File: src/rtl/shared_timer_arbiter_pkg.sv
// Shared types and defaults for the round-robin timer arbiter.
// State encodings are fixed so external debug tooling can decode them.
package shared_timer_arbiter_pkg;

  localparam int unsigned STATE_W     = 2;
  localparam int unsigned DEF_NUM_REQ = 4;
  localparam int unsigned DEF_WIDTH   = 8;
  localparam int unsigned DEF_IDX_W   = 2;

  typedef enum logic [STATE_W-1:0] {
    ST_IDLE = 2'd0,
    ST_RUN  = 2'd1,
    ST_DONE = 2'd2
  } state_e;

endpackage

File: src/rtl/rr_pick.sv
// Combinational round-robin picker: first set request at or after ptr,
// wrapping from NUM_REQ-1 back to 0.
module rr_pick #(
  parameter int unsigned NUM_REQ = 4,
  parameter int unsigned IDX_W   = 2
) (
  input  logic [NUM_REQ-1:0] req,
  input  logic [IDX_W-1:0]   ptr,
  output logic               valid,
  output logic [IDX_W-1:0]   idx
);

  logic [IDX_W-1:0] cand;

  always_comb begin
    valid = 1'b0;
    idx   = '0;
    cand  = '0;
    for (int unsigned k = 0; k < NUM_REQ; k++) begin
      cand = IDX_W'((32'(ptr) + k) % NUM_REQ);
      if (!valid && req[cand]) begin
        valid = 1'b1;
        idx   = cand;
      end
    end
  end

endmodule

File: src/rtl/shared_timer_arbiter.sv
// Shares one down-counting timer between NUM_REQ requesters, granting
// round-robin and pulsing done to the owner when its load value expires.
module shared_timer_arbiter
  import shared_timer_arbiter_pkg::*;
#(
  parameter int unsigned NUM_REQ = DEF_NUM_REQ,
  parameter int unsigned WIDTH   = DEF_WIDTH,
  parameter int unsigned IDX_W   = DEF_IDX_W
) (
  input  logic                     clk,
  input  logic                     rst_n,
  input  logic [NUM_REQ-1:0]       req,
  input  logic [NUM_REQ*WIDTH-1:0] req_cnt,
  output logic [NUM_REQ-1:0]       gnt,
  output logic [NUM_REQ-1:0]       done,
  output logic                     busy,
  output logic [IDX_W-1:0]         owner,
  output logic [WIDTH-1:0]         count
);

  state_e               state_q;
  state_e               state_d;
  logic [NUM_REQ-1:0]   gnt_q;
  logic [NUM_REQ-1:0]   gnt_d;
  logic [NUM_REQ-1:0]   done_q;
  logic [NUM_REQ-1:0]   done_d;
  logic                 busy_q;
  logic                 busy_d;
  logic [IDX_W-1:0]     owner_q;
  logic [IDX_W-1:0]     owner_d;
  logic [WIDTH-1:0]     count_q;
  logic [WIDTH-1:0]     count_d;
  logic [IDX_W-1:0]     ptr_q;
  logic [IDX_W-1:0]     ptr_d;

  logic                 pick_valid;
  logic [IDX_W-1:0]     pick_idx;
  logic [IDX_W-1:0]     ptr_after_owner;
  logic                 owner_req;
  logic                 count_zero;
  logic [WIDTH-1:0]     load_val [NUM_REQ];

  for (genvar g = 0; g < NUM_REQ; g++) begin : g_load
    assign load_val[g] = req_cnt[g*WIDTH +: WIDTH];
  end

  rr_pick #(
    .NUM_REQ (NUM_REQ),
    .IDX_W   (IDX_W)
  ) u_rr_pick (
    .req   (req),
    .ptr   (ptr_q),
    .valid (pick_valid),
    .idx   (pick_idx)
  );

  // Next fairness pointer: the requester just after the current owner.
  assign ptr_after_owner = (owner_q == IDX_W'(NUM_REQ - 1)) ? '0
                                                            : owner_q + IDX_W'(1);
  assign owner_req       = req[owner_q];
  assign count_zero      = (count_q == '0);

  always_ff @(posedge clk or negedge rst_n) begin
    if (!rst_n) begin
      state_q <= ST_IDLE;
      gnt_q   <= '0;
      done_q  <= '0;
      busy_q  <= 1'b0;
      owner_q <= '0;
      count_q <= '0;
      ptr_q   <= '0;
    end else begin
      state_q <= state_d;
      gnt_q   <= gnt_d;
      done_q  <= done_d;
      busy_q  <= busy_d;
      owner_q <= owner_d;
      count_q <= count_d;
      ptr_q   <= ptr_d;
    end
  end

  always_comb begin
    state_d = state_q;
    unique case (state_q)
      ST_IDLE: if (pick_valid) state_d = ST_RUN;
      ST_RUN: begin
        if (!owner_req)     state_d = ST_IDLE;
        else if (count_zero) state_d = ST_DONE;
      end
      ST_DONE: state_d = ST_IDLE;
      default: state_d = ST_IDLE;
    endcase
  end

  // Abort (owner dropped req) outranks completion so no done is issued.
  always_comb begin
    gnt_d   = gnt_q;
    done_d  = '0;
    busy_d  = busy_q;
    owner_d = owner_q;
    count_d = count_q;
    ptr_d   = ptr_q;
    unique case (state_q)
      ST_IDLE: begin
        if (pick_valid) begin
          gnt_d   = NUM_REQ'(1) << pick_idx;
          owner_d = pick_idx;
          count_d = load_val[pick_idx];
          busy_d  = 1'b1;
        end
      end
      ST_RUN: begin
        if (!owner_req) begin
          gnt_d  = '0;
          busy_d = 1'b0;
          ptr_d  = ptr_after_owner;
        end else if (count_zero) begin
          gnt_d  = '0;
          busy_d = 1'b0;
          done_d = NUM_REQ'(1) << owner_q;
        end else begin
          count_d = count_q - WIDTH'(1);
        end
      end
      ST_DONE: begin
        ptr_d = ptr_after_owner;
      end
      default: begin
        gnt_d  = '0;
        busy_d = 1'b0;
      end
    endcase
  end

  assign gnt   = gnt_q;
  assign done  = done_q;
  assign busy  = busy_q;
  assign owner = owner_q;
  assign count = count_q;

endmodule

File: config.mk
export PLATFORM = ihp-sg13g2
export DESIGN_NAME = shared_timer_arbiter
export DESIGN_NICKNAME = d
export VERILOG_FILES = /design/src/rtl/shared_timer_arbiter_pkg.sv /design/src/rtl/rr_pick.sv /design/src/rtl/shared_timer_arbiter.sv
export SDC_FILE = /design/constraint.sdc
export NUM_CORES = 1
export LEC_CHECK = 0
export BUFFER_PORTS_ARGS = -buffer_cell sg13g2_buf_1
export CAP_MARGIN = 25
export CORE_MARGIN = 17
export CORE_UTILIZATION = 35
export DETAILED_ROUTE_END_ITERATION = 12
export GPL_ROUTABILITY_DRIVEN = 0
export GPL_TIMING_DRIVEN = 1
export HOLD_SLACK_MARGIN = 0.02
export PLACE_DENSITY_LB_ADDON = 0.1
export REMOVE_ABC_BUFFERS = 1
export SLEW_MARGIN = 20
export SYNTH_ARGS = -nofsm -noshare
export SYNTH_HDL_FRONTEND = slang
export SYNTH_HIERARCHICAL = 1
export SYNTH_SLANG_ARGS = --single-unit
File: constraint.sdc
create_clock -name clk -period 3.14 [get_ports clk]
set_input_delay 0.471 -clock clk [delete_from_list [all_inputs] [get_ports clk]]
set_output_delay 0.471 -clock clk [all_outputs]
set_load 0.005 [all_outputs]
======== Word level (Yosys, flattened, before mapping) ========
Cells that the tools add are included.
operators by class
  $mul .................................... 0
  $add $sub $neg .......................... 5
  shifts and indexed selects .............. 2
  reductions and logical operators ........ 15
  multiplexer cells ....................... 43
  bitwise logic cells ..................... 2
  equal/unequal tests ..................... 8
  order comparisons ....................... 6
  divide/modulo/power cells ............... 0
operators with widths
  operator             number
  $mux 8               5
  $mux 4               6
  $mux 2               9
  $bmux 8 s2           1
  $pmux 8 s2           1
  $lt 2x3->1 const B   5
  $mux 1               12
  $pmux 4 s3           1
  $bmux 1 s2           5
  $logic_not 8->1      1
  $ne 2x2->1 const B   4
  $pmux 2 s2           2
  $shl 1x2->4 const A  2
  $sub 8x1->8 const B  1
  $reduce_and 2->1     3
  $add 2x1->2 const B  2
  $add 2x2->2 const B  2
  $eq 2x2->1 const B   2
  $reduce_and 4->1     1
  $reduce_bool 2->1    2
  $ge 3x3->1 const B   1
  $logic_and 1x1->1    3
  $logic_not 1->1      3
  $ne 3x3->1 const B   1
  6 further kinds      6
storage, ports and cells
  latch bits .............................. 0
  bits in registers ....................... 23
  logic and storage cells ................. 88
  bits in writable memories ............... 0
  input port bits ......................... 38
  bits in read-only memories .............. 0
  memories kept ........................... 0
  output and inout port bits .............. 19

======== Longest topological paths before layout ========
Gate-level depths: netlist (run 1).
  word-level depth ........................ 18
  depth in mapped cells ................... 8
  gate-level depth less buffers ........... 7

======== Modules after synthesis ========
The synthesis (run 1) kept the hierarchy.
by module, submodules not included
  module                sequential area each (sq um)  cells an instance  times used  area an instance (sq um)
  shared_timer_arbiter  1126.7                        130                1           2380.4
  rr_pick               0.0                           14                 1           136.1

======== Worst setup path after synthesis (run 1) ========
No wires, ideal clock.
  path type ............................... input to register
  from .................................... in req[0]
  to ...................................... reg count_q[4] (netlist: count[4])
  stages on the path ...................... 7
  required time ........................... 3.021 ns
  path buffers ............................ 1
  slack ................................... 1.521 ns
  arrival ................................. 1.501 ns
  library setup time ...................... 0.119 ns
  cells stage by stage .................... mux2_1 > a221oi_1 > buf_1 > mux4_1 > nand2_1 > o21ai_1 > a21o_1
on the way
  word-level cells in the longest chain between the ends .. 18
  elaborated cells on any way between the ends .. 33
  those cells by class .................... 2 x eq/ne; 23 x mux; 1 x bitwise; 7 x reduce/logical
ends and longest elaborated chain
  what                                          line                         RTL
  start, declared                               shared_timer_arbiter.sv:12   input logic [NUM_REQ-1:0] req,
  $bmux 1 s2                                    rr_pick.sv:21                if (!valid && req[cand]) begin
  $mux 1 (not written as such)                  rr_pick.sv:21
  $mux 1                                        rr_pick.sv:21
  $logic_not 1->1                               rr_pick.sv:21
  $logic_and 1x1->1                             rr_pick.sv:21
  $mux 1                                        rr_pick.sv:21
  $logic_not 1->1                               rr_pick.sv:21
  $logic_and 1x1->1                             rr_pick.sv:21
  (+2 left out)                                 -
  $logic_and 1x1->1                             rr_pick.sv:21
  $mux 2 *                                      rr_pick.sv:21
  net pick_idx[0]                               shared_timer_arbiter.sv:37   logic [IDX_W-1:0] pick_idx;
  $not 2->3 (not written as such) *             shared_timer_arbiter.sv:109  count_d = load_val[pick_idx];
  $bmux 8 s2 *                                  shared_timer_arbiter.sv:109
  $mux 8 (not written as such) * (2 in series)  shared_timer_arbiter.sv:109
  $mux 8 *                                      shared_timer_arbiter.sv:106  if (pick_valid) begin
  $pmux 8 s2 *                                  shared_timer_arbiter.sv:104  unique case (state_q)
  end signal, assigned                          shared_timer_arbiter.sv:78   count_q <= count_d;
  end, declared                                 shared_timer_arbiter.sv:31   logic [WIDTH-1:0] count_q;
The timed path passes the listed nets; every way through them passes the cells marked *. The select of a mux whose other input is x is not followed.
A chain may end at the register's enable or synchronous reset.

======== Final worst setup path (run 1) ========
  from .................................... in req[0]
  to ...................................... reg count_q[5] (netlist: count[5])
Same word-level chain as after synthesis.

==> impl_metrics.csv, run 1 <==
group,metric,value,unit
sta,fin_tns_setup,0,ns
sta,max_clock_freq,524,MHz
sta,max_fanout_violation_count,0,
clocking,cts_setup_buffers,0,
sta,maxSlewViolCount,0,
pwr,power.density_cell_area,409,nW/um^2
sta,final-hold-violation-count,0,
grt,grt_pass1_wl,9.58,mm
sta,period_share,60.8,%
clocking,cts_root_buffer,"sg13g2_buf_4",
floorplanning,well_tap_count,0,
worst_setup_path,largest_delay_contributor_family_on_the_critical_path,"compound AO/OA/AOI/OAI gates",
detailed_routing,routed_wire_length_per_instance,28.7,um
pwr,sw_frac_of_total,31.9,%
pwr,vdd.ir_drop.worst,2.40,mV
clocking,cts_num_sinks,23,
finish,post_route_cells_drive_above_1_share,4.29,%
worst_setup_path,worstSetupEndpointType,"register",
clocking,clock_latency,0.20,ns
floorplanning,fp.coreArea,6710,um^2
clocking,cts_repair_resize_count,0,
synth,synth_area,2520,um^2
worst_hold_path,min_from,"gnt[2]$_DFFE_PN0P_",
worst_setup_path,timing.critical_path.buf_inv,1,
pwr,power_frac_comb,40.2,%
grt,initial_antenna_violation_count,0,
sta,final.min_clock_period,1.91,ns
synth,postSynthAreaPerCell,17.5,um^2
worst_setup_path,number_of_cells_on_the_critical_path,8,
pwr,power.net_switching,0.000395,W
pwr,leakagePower,240,nW
pwr,totalPowerFinal,0.00124,W
worst_setup_path,timing.critical_path.cells,"buf_1 > a21oi_1 > o21ai_1 > a21oi_1 > mux4_1 > nor2_1 > o21ai_1 > a21o_1",
floorplanning,io_pins,57,
detailed_routing,detail-route-antenna-nets,0,
run,maxCapViolations,0,
synth,ys.warnings.count,4,
worst_hold_path,worstHoldPathCells,2,
worst_setup_path,timing.setup.critical_path_class,"in -> reg",
finish,nFillCells,416,
worst_setup_path,slowest_stage_cell_on_the_critical_path,"sg13g2_a21oi_1",
floorplanning,dieArea,14100,um^2
grt,grt_util_all_layers,6.16,%
detailed_routing,drt-vias-per-instance,6.11,
synth,ys_types,27,
detailed_routing,dr.first_iter.drc_count,70,
pwr,p_clk_share,10.4,%
grt,grt_start_max_net_pins,9,
clocking,number_of_buffers_on_the_longest_clock_path,2,
floorplanning,die_height,119,um
synth,syn_inst,144,
clocking,path_clk_slew,0.05,ns
detailed_routing,total_drc_errors_in_the_routed_layout,0,
pwr,power.sequential.fraction,49.5,%
worst_setup_path,critPathLaunchType,"input port",
sta,tightest_slew,0.742,ns
grt,first_global_vias,1405,
detailed_routing,drt-total-wl,6.03,mm
worst_setup_path,slowest_delay,0.58,ns
sta,relSlewSlack,70.4,%
run_status,outcome,"complete, no violations",
worst_setup_path,startpoint,"req[0]",
clocking,post_cts_hold_buffer_count,0,
clocking,cts-buffers-inserted,5,
placed_design,detailed_place_hpwl,4.87,mm
sta,unrepaired_setup_endpoints_after_global_routing,"no",
sta,finalClockSkew,0.00723,ns
pwr,cellInternalPower,0.000843,W
synth,yosys_register_bits,23,
detailed_routing,number_of_vias_after_detailed_routing,1284,
floorplanning,initial_core_util,37.5,%
grt,gr-total-overflow,0,
finish,nNetsFinal,249,
finish,syn_to_final_growth,20.4,%
synth,ys_seq_area_share,44.8,%
worst_setup_path,critPathRequiredTime,3.23,ns
placed_design,portBuffers,56,
floorplanning,die-width,119,um
floorplanning,placementRows,21,
worst_setup_path,critPathArrivalTime,2.00,ns
worst_hold_path,hold_path_class,"reg -> reg",
finish,antenna_cells_inserted,0,
clocking,htree_num_levels,2,
detailed_routing,firstDrtPassIters,4,
sta,setup_viol_count_final,0,
clocking,tritoncts,"built",
worst_setup_path,regToRegStartpoint,"ptr_q[1]$_DFFE_PN0P_",
worst_setup_path,reg2reg_depth,7,
worst_setup_path,worst-path-max-fanout,8,
## layout make-up
cell class	count	area (um^2)	area share (%)
clock inverter	1	5.44	0.180
multi-input combinational	105	1290	42.6
inverter	11	61.7	2.04
sequential	23	1130	37.2
timing repair buffer	65	474	15.6
clock buffer	5	72.6	2.40
## synthesized netlist by cell type, drive strengths merged
master / count / area (um^2)
a22oi: 3 / 32.5
a221oi: 2 / 29.0
nor2: 8 / 58.1
dfrbpq: 23 / 1130
nand2: 8 / 61.7
inv: 11 / 61.7
buf: 5 / 38.1
nor3: 4 / 36.3
mux4: 9 / 343
xor2: 1 / 14.5
nand3: 10 / 90.7
nor4: 2 / 21.8
o21ai: 21 / 191
a21oi: 9 / 81.6
mux2: 3 / 54.4
or4: 3 / 43.5
a21o: 4 / 50.8
nand3b: 1 / 12.7
or2: 1 / 9.07
and2: 5 / 45.4
nand2b: 6 / 54.4
and3: 3 / 38.1
nor2b: 2 / 21.8
## metal layers
layer / global-route usage, % / share of wire, % / wire, um / vias to the layer above
Metal1: - / - / - / 687
Metal4: 0 / 0.50 / 30 / 0
Metal2: 15.5 / 54 / 3270 / 585
Metal3: 9.85 / 45 / 2730 / 12
Metal5: 0 / 0 / 0 / -
## tightest hold or removal path: cells and delay by family (launching register included)
kind | cells | cell delay [ns]
flops | 1 | 0.19
simple gates | 2 | 0.09
## power groups by stage
| stage | sequential, W | clock (W) | combinational, W |
|---|---|---|---|
| floorplan | 0.000602 | 0 | 0.000346 |
| global placement | 0.000616 | 0 | 0.000492 |
| detailed placement | 0.000619 | 0 | 0.000497 |
| CTS | 0.000614 | 0.000132 | 0.000502 |
| global route | 0.000627 | 0.000145 | 0.000546 |
| finish | 0.000613 | 0.000128 | 0.000497 |
## kinds of logic after synthesis
group / synth area share (%)
flip-flops: 44.8
buffers and inverters: 3.97
AO/OA/AOI/OAI: 15.3
XOR/XNOR: 0.577
AND/OR/NAND/NOR: 19.6
multiplexers: 15.8
## cell usage in the layout, fill, tap and decap left out
cell type / n
sg13g2_a21o_1: 4
sg13g2_nand3b_1: 1
sg13g2_dfrbpq_1: 23
sg13g2_nor2b_1: 1
sg13g2_mux2_1: 3
sg13g2_nor3_1: 4
sg13g2_xor2_1: 1
sg13g2_a221oi_1: 2
sg13g2_or2_1: 1
sg13g2_or4_1: 3
sg13g2_nor4_1: 2
sg13g2_buf_4: 5
sg13g2_a21oi_1: 9
sg13g2_o21ai_1: 21
sg13g2_mux4_1: 9
sg13g2_nand2_1: 7
sg13g2_and2_1: 5
sg13g2_inv_2: 1
sg13g2_and3_1: 3
sg13g2_inv_1: 11
sg13g2_a22oi_1: 3
sg13g2_nor2b_2: 1
sg13g2_nand3_1: 10
sg13g2_buf_2: 1
sg13g2_buf_1: 64
sg13g2_nand2b_1: 6
sg13g2_nor2_1: 8
sg13g2_nand2_2: 1
## through the flow
step                      setup slack [ns]  std cells  cell area (um^2)  hold WS [ns]  utilization (%)
after floorplan                       1.23        139              2480         0.275                -
after detailed placement             0.973        204              2950         0.294             44.0
final                                 1.23        210              3030         0.303             45.2
after global placement                1.08        204              2950         0.283             44.0
after CTS                             1.20        210              3030         0.307             45.2
after global routing                  1.14        210              3030         0.329             45.2
## registers in the layout, summed over array words and instances (netlist names)
signal and cells:
busy 1, gnt 4, owner 2, ptr_q 2, state_q 2, count 8
done 4
## final timing paths
kind                       slack (ns)                     end
setup reg to reg                 1.36    count[7]$_DFFE_PN0P_
hold reg to reg                  0.30      gnt[2]$_DFFE_PN0P_
max in group asynchronous        2.14    ptr_q[1]$_DFFE_PN0P_
hold / removal                   0.30      gnt[2]$_DFFE_PN0P_
setup / recovery                 1.23    count[5]$_DFFE_PN0P_
min in group asynchronous        0.53  state_q[1]$_DFFE_PN0P_
Note: power is estimated with default switching activity, not from simulation.
==> inputs of run 2 (changes only) <==
Clock period 3.14 ns to 1.8 ns, I/O delays scaled along.
==> run 2 against run 1 <==
Non-clock buffer count up 1. Design area grew 0.24%. Count of clock-buffer cells in the layout unchanged. Wire length is 2.4% lower. Sequential share of layout area is 0.089 points lower. Register-to-register slack got worse by 1.1 ns. Die area is the same. Critical path depth fell by 1. Cell count rose by 0.48%. Critical path type is now reg -> reg. Critical endpoint is now count[7]$_DFFE_PN0P_.
==> impl_metrics.csv, run 2 (synthesized netlist as in run 1, its figures left out) <==
group,metric,value,unit
clocking,cts_setup_buffers,0,
placed_design,portBuffers,56,
detailed_routing,route.metal3.wl,2.63,mm
clocking,tritoncts,"built",
floorplanning,well_tap_count,0,
detailed_routing,routed-wl-metal4,146,um
grt,initial_antenna_violation_count,0,
grt,grt_pass1_wl,9.43,mm
grt,first_global_vias,1365,
finish,mostFrequentLayoutCells,"sg13g2_buf_1 (65), sg13g2_dfrbpq_1 (23), sg13g2_o21ai_1 (21)",
worst_setup_path,timing.setup.critical_path_class,"reg -> reg",
finish,syn_to_final_growth,20.7,%
finish,antenna_cells_inserted,0,
pwr,totalPowerFinal,0.00214,W
pwr,cellInternalPower,0.00147,W
worst_hold_path,worstHoldPathCells,2,
sta,unrepaired_setup_endpoints_after_global_routing,"no",
pwr,power_frac_comb,40.1,%
grt,gr-total-overflow,0,
sta,tightest_slew,0.308,ns
sta,setup_viol_count_final,0,
run,maxCapViolations,0,
pwr,sw_frac_of_total,31.5,%
placed_design,place_worst_setup_slack,0.156,ns
clocking,htree_num_levels,2,
pwr,vdd.ir_drop.worst,9.24,mV
run_status,outcome,"complete, no violations",
detailed_routing,firstDrtPassIters,4,
worst_setup_path,critPathRequiredTime,1.88,ns
clocking,post_cts_hold_buffer_count,0,
worst_hold_path,hold_path_class,"reg -> reg",
sta,final.min_clock_period,1.50,ns
detailed_routing,drt-vias-per-instance,6.23,
floorplanning,fp.coreArea,6710,um^2
grt,grt_util_all_layers,6.00,%
detailed_routing,total_drc_errors_in_the_routed_layout,0,
detailed_routing,number_of_vias_after_detailed_routing,1314,
pwr,power.sequential.fraction,49.9,%
pwr,power.net_switching,0.000675,W
clocking,number_of_buffers_on_the_longest_clock_path,2,
detailed_routing,dr.first_iter.drc_count,91,
worst_setup_path,reg2reg_depth,7,
clocking,cts_repair_resize_count,0,
floorplanning,initial_core_util,37.5,%
sta,max_clock_freq,666,MHz
floorplanning,placementRows,21,
floorplanning,dieArea,14100,um^2
placed_design,detailed_place_hpwl,4.85,mm
finish,most_common_cell_after_layout_fill_and_taps_aside,"sg13g2_buf_1",
detailed_routing,routed_wire_length_per_instance,27.9,um
sta,period_share,83.4,%
sta,fin_tns_setup,0,ns
floorplanning,die_height,119,um
worst_setup_path,critPathLaunchType,"register",
sta,setup_slack,0.299,ns
pwr,power.density_cell_area,705,nW/um^2
clocking,cts_root_buffer,"sg13g2_buf_4",
worst_setup_path,worst-path-max-fanout,6,
clocking,path_clk_slew,0.05,ns
sta,maxSlewViolCount,0,
sta,relSlewSlack,87.7,%
finish,nNetsFinal,250,
clocking,cts_num_sinks,23,
sta,max_fanout_violation_count,0,
finish,post_route_cells_drive_above_1_share,4.27,%
detailed_routing,drt-total-wl,5.89,mm
floorplanning,die-width,119,um
sta,final-hold-violation-count,0,
detailed_routing,detail-route-antenna-nets,0,
detailed_routing,metal2_routed_length,3.11,mm
grt,grt_start_max_net_pins,9,
worst_setup_path,worstSetupEndpointType,"register",
clocking,cts-buffers-inserted,5,
clocking,clock_latency,0.19,ns
pwr,leakagePower,239,nW
finish,max_reg_flops,8,
worst_setup_path,critPathArrivalTime,1.58,ns
floorplanning,io_pins,57,
sta,finalClockSkew,0.00612,ns
pwr,p_clk_share,10.0,%
## run 2: metal layers
metal / up-vias / share of wire (%) / track usage (%)
Metal5: - / 0 / 0
Metal4: 0 / 2.5 / 0
Metal3: 31 / 45 / 9.31
Metal2: 593 / 53 / 15.4
Metal1: 690 / - / -
## run 2: final timing paths
check	startpoint	endpoint	slack, ns
max in group asynchronous	rst_n	ptr_q[1]$_DFFE_PN0P_	1.01
worst min-delay path	gnt[2]$_DFFE_PN0P_	gnt[2]$_DFFE_PN0P_	0.30
worst max register to register	ptr_q[1]$_DFFE_PN0P_	count[7]$_DFFE_PN0P_	0.30
worst min register to register	gnt[2]$_DFFE_PN0P_	gnt[2]$_DFFE_PN0P_	0.30
min in group asynchronous	rst_n	busy$_DFFE_PN0P_	0.38
worst max-delay path	ptr_q[1]$_DFFE_PN0P_	count[7]$_DFFE_PN0P_	0.30
## run 2: through the flow
| step | hold WS (ns) | utilization (%) | cell area [um^2] | instances |
|---|---|---|---|---|
| 5_1_grt | 0.324 | 45.3 | 3040 | 211 |
| 4_1_cts | 0.301 | 45.3 | 3040 | 211 |
| 3_5_place_dp | 0.285 | 44.1 | 2960 | 205 |
| 3_3_place_gp | 0.282 | 44.1 | 2960 | 205 |
| 6_report | 0.301 | 45.3 | 3040 | 211 |
| 2_1_floorplan | 0.275 | - | 2480 | 139 |
## run 2: cell type report
class | count | area, um^2
fill | 426 | 3670
multi-input combinational | 105 | 1290
sequential | 23 | 1130
timing repair buffer | 66 | 481
clock buffer | 5 | 72.6
inverter | 11 | 61.7
clock inverter | 1 | 5.44
## run 2: worst max-delay path, cell delays in order, from the launching register on
cell and delay, ns:
sg13g2_dfrbpq_1 0.24, sg13g2_mux2_1 0.19, sg13g2_a221oi_1 0.22, sg13g2_buf_1 0.25
sg13g2_mux4_1 0.28, sg13g2_nor2_1 0.06, sg13g2_a21oi_1 0.04, sg13g2_a21o_1 0.12
## run 2: power groups by stage
stage	clock, W	combinational (W)	sequential [W]
floorplan	0	0.000604	0.00105
global placement	0	0.000851	0.00108
detailed placement	0	0.000864	0.00108
CTS	0.000221	0.000870	0.00107
global route	0.000240	0.000964	0.00109
finish	0.000213	0.000859	0.00107
==> inputs of run 3 (changes only) <==
Clock period 1.8 ns to 1.5 ns, I/O delays scaled along.
==> run 3 against run 2 <==
Clock power grew 22%. Wire length grew 3.4%. Design area grew 0.66%. Largest cell class unchanged. Highest routed layer unchanged.
==> impl_metrics.csv, run 3 (synthesized netlist as in run 1, its figures left out) <==
group,metric,value,unit
pwr,leakagePower,239,nW
worst_setup_path,slowest_delay,0.25,ns
grt,first_global_vias,1456,
worst_setup_path,worstSetupEndpointType,"register",
finish,finish.instance_area,3060,um^2
finish,max_reg_flops,8,
floorplanning,io_pins,57,
sta,relSlewSlack,88.1,%
pwr,power.sequential.fraction,48.9,%
finish,antenna_cells_inserted,0,
pwr,cellInternalPower,0.00177,W
pwr,totalPowerFinal,0.00259,W
finish,syn_to_final_growth,21.5,%
placed_design,detailed_place_hpwl,5.00,mm
run,maxCapViolations,0,
clocking,cts-buffers-inserted,5,
floorplanning,fp.coreArea,6710,um^2
detailed_routing,drt-vias-per-instance,6.12,
clocking,htree_num_levels,2,
pwr,power.density_cell_area,849,nW/um^2
detailed_routing,dr.first_iter.drc_count,61,
finish,nNetsFinal,252,
worst_hold_path,hold_path_class,"in -> async",
worst_setup_path,worst-path-max-fanout,6,
floorplanning,die_height,119,um
placed_design,portBuffers,56,
worst_setup_path,timing.critical_path.cells,"mux2_1 > a221oi_1 > buf_2 > mux4_1 > nand2_1 > o21ai_1 > a21o_1",
floorplanning,well_tap_count,0,
sta,unrepaired_setup_endpoints_after_global_routing,"no",
finish,mostFrequentLayoutCells,"sg13g2_buf_1 (64), sg13g2_dfrbpq_1 (23), sg13g2_o21ai_1 (21)",
sta,tightest_slew,0.298,ns
worst_setup_path,timing.setup.critical_path_class,"reg -> reg",
pwr,p_clk_share,10.0,%
clocking,tritoncts,"built",
sta,finalClockSkew,0.00707,ns
detailed_routing,metal2_routed_length,3.25,mm
sta,final.min_clock_period,1.37,ns
clocking,path_clk_slew,0.05,ns
detailed_routing,detail-route-antenna-nets,0,
floorplanning,placementRows,21,
clocking,post_cts_hold_buffer_count,0,
clocking,cts_setup_buffers,0,
worst_setup_path,timing.critical_path.buf_inv,1,
detailed_routing,routed_wire_length_per_instance,28.6,um
pwr,power.net_switching,0.000825,W
detailed_routing,number_of_vias_after_detailed_routing,1304,
clocking,clock_latency,0.19,ns
sta,maxSlewViolCount,0,
sta,max_fanout_violation_count,0,
floorplanning,die-width,119,um
worst_setup_path,critPathArrivalTime,1.46,ns
floorplanning,dieArea,14100,um^2
pwr,power_frac_comb,41.1,%
detailed_routing,drt-total-wl,6.09,mm
worst_setup_path,largest_delay_contributor_family_on_the_critical_path,"multiplexers",
detailed_routing,firstDrtPassIters,4,
pwr,sw_frac_of_total,31.8,%
finish,post_route_cells_drive_above_1_share,5.63,%
detailed_routing,route.metal3.wl,2.76,mm
sta,period_share,91.5,%
pwr,vdd.ir_drop.worst,3.91,mV
detailed_routing,routed-wl-metal4,81,um
finish,nFillCells,419,
grt,gr-total-overflow,0,
grt,initial_antenna_violation_count,0,
finish,most_common_cell_after_layout_fill_and_taps_aside,"sg13g2_buf_1",
clocking,cts_root_buffer,"sg13g2_buf_4",
worst_setup_path,critPathLaunchType,"register",
floorplanning,initial_core_util,37.5,%
grt,grt_pass1_wl,9.63,mm
worst_setup_path,slowest_stage_cell_on_the_critical_path,"sg13g2_mux4_1",
clocking,cts_repair_resize_count,0,
worst_setup_path,critPathRequiredTime,1.59,ns
grt,grt_util_all_layers,6.18,%
grt,grt_start_max_net_pins,9,
placed_design,placed_cell_area,2980,um^2
clocking,number_of_buffers_on_the_longest_clock_path,2,
clocking,cts_num_sinks,23,
run_status,outcome,"complete, no violations",
detailed_routing,total_drc_errors_in_the_routed_layout,0,
sta,setup_viol_count_final,0,
sta,final-hold-violation-count,0,
sta,max_clock_freq,728,MHz
## run 3: cell types whose count changed in the layout (fill, tap and decap cells not counted), sizes merged
cell	previous run	this run
buf	71	73
## run 3: metal layers
metal	global-route usage, %	part of all wire, %
Metal2	15.1	53
Metal3	10.2	45
Metal4	0	1.3
Metal5	0	0
## run 3: worst reg2reg max path, stage delays in order (launching register included)
cell	delay (ns)
sg13g2_dfrbpq_1	0.24
sg13g2_mux2_1	0.19
sg13g2_a221oi_1	0.18
sg13g2_buf_2	0.16
sg13g2_mux4_1	0.25
sg13g2_nand2_1	0.05
sg13g2_o21ai_1	0.07
sg13g2_a21o_1	0.12
## run 3: layout make-up
type / count / area, um^2 / area share [%]
Clock buffer: 5 / 72.6 / 2.37
Clock inverter: 1 / 5.44 / 0.178
Inverter: 11 / 61.7 / 2.02
Multi-Input combinational cell: 105 / 1290 / 42.2
Sequential cell: 23 / 1130 / 36.9
Timing Repair Buffer: 68 / 501 / 16.4
## run 3: worst paths after layout
check | startpoint | to | slack (ns) | cells after the start
min reg2reg | gnt[2]$_DFFE_PN0P_ | gnt[2]$_DFFE_PN0P_ | 0.30 | 2
max | ptr_q[1]$_DFFE_PN0P_ | count[4]$_DFFE_PN0P_ | 0.13 | 7
min in group clk | gnt[2]$_DFFE_PN0P_ | gnt[2]$_DFFE_PN0P_ | 0.30 | 2
min | rst_n | gnt[2]$_DFFE_PN0P_ | 0.27 | 1
max in group asynchronous | rst_n | busy$_DFFE_PN0P_ | 0.93 | 2
max reg2reg | ptr_q[1]$_DFFE_PN0P_ | count[4]$_DFFE_PN0P_ | 0.13 | 7
## run 3: per-stage QoR
step	hold slack [ns]	instances	worst slack [ns]	TNS (ns)	util, %
floorplan	0.275	139	-0.211	-0.848	-
global placement	0.283	207	0.0706	0	44.4
detailed placement	0.282	207	0.0411	0	44.4
CTS	0.271	213	0.117	0	45.6
global route	0.269	213	0.0370	0	45.6
finish	0.267	213	0.127	0	45.6
## run 3: power groups by stage
stage	registers [W]	clock network [W]	logic, W
after floorplan	0.00126	0	0.000725
after global routing	0.00130	0.000289	0.00117
after CTS	0.00127	0.000267	0.00107
after detailed placement	0.00128	0	0.00106
after global placement	0.00128	0	0.00105
final	0.00127	0.000259	0.00107
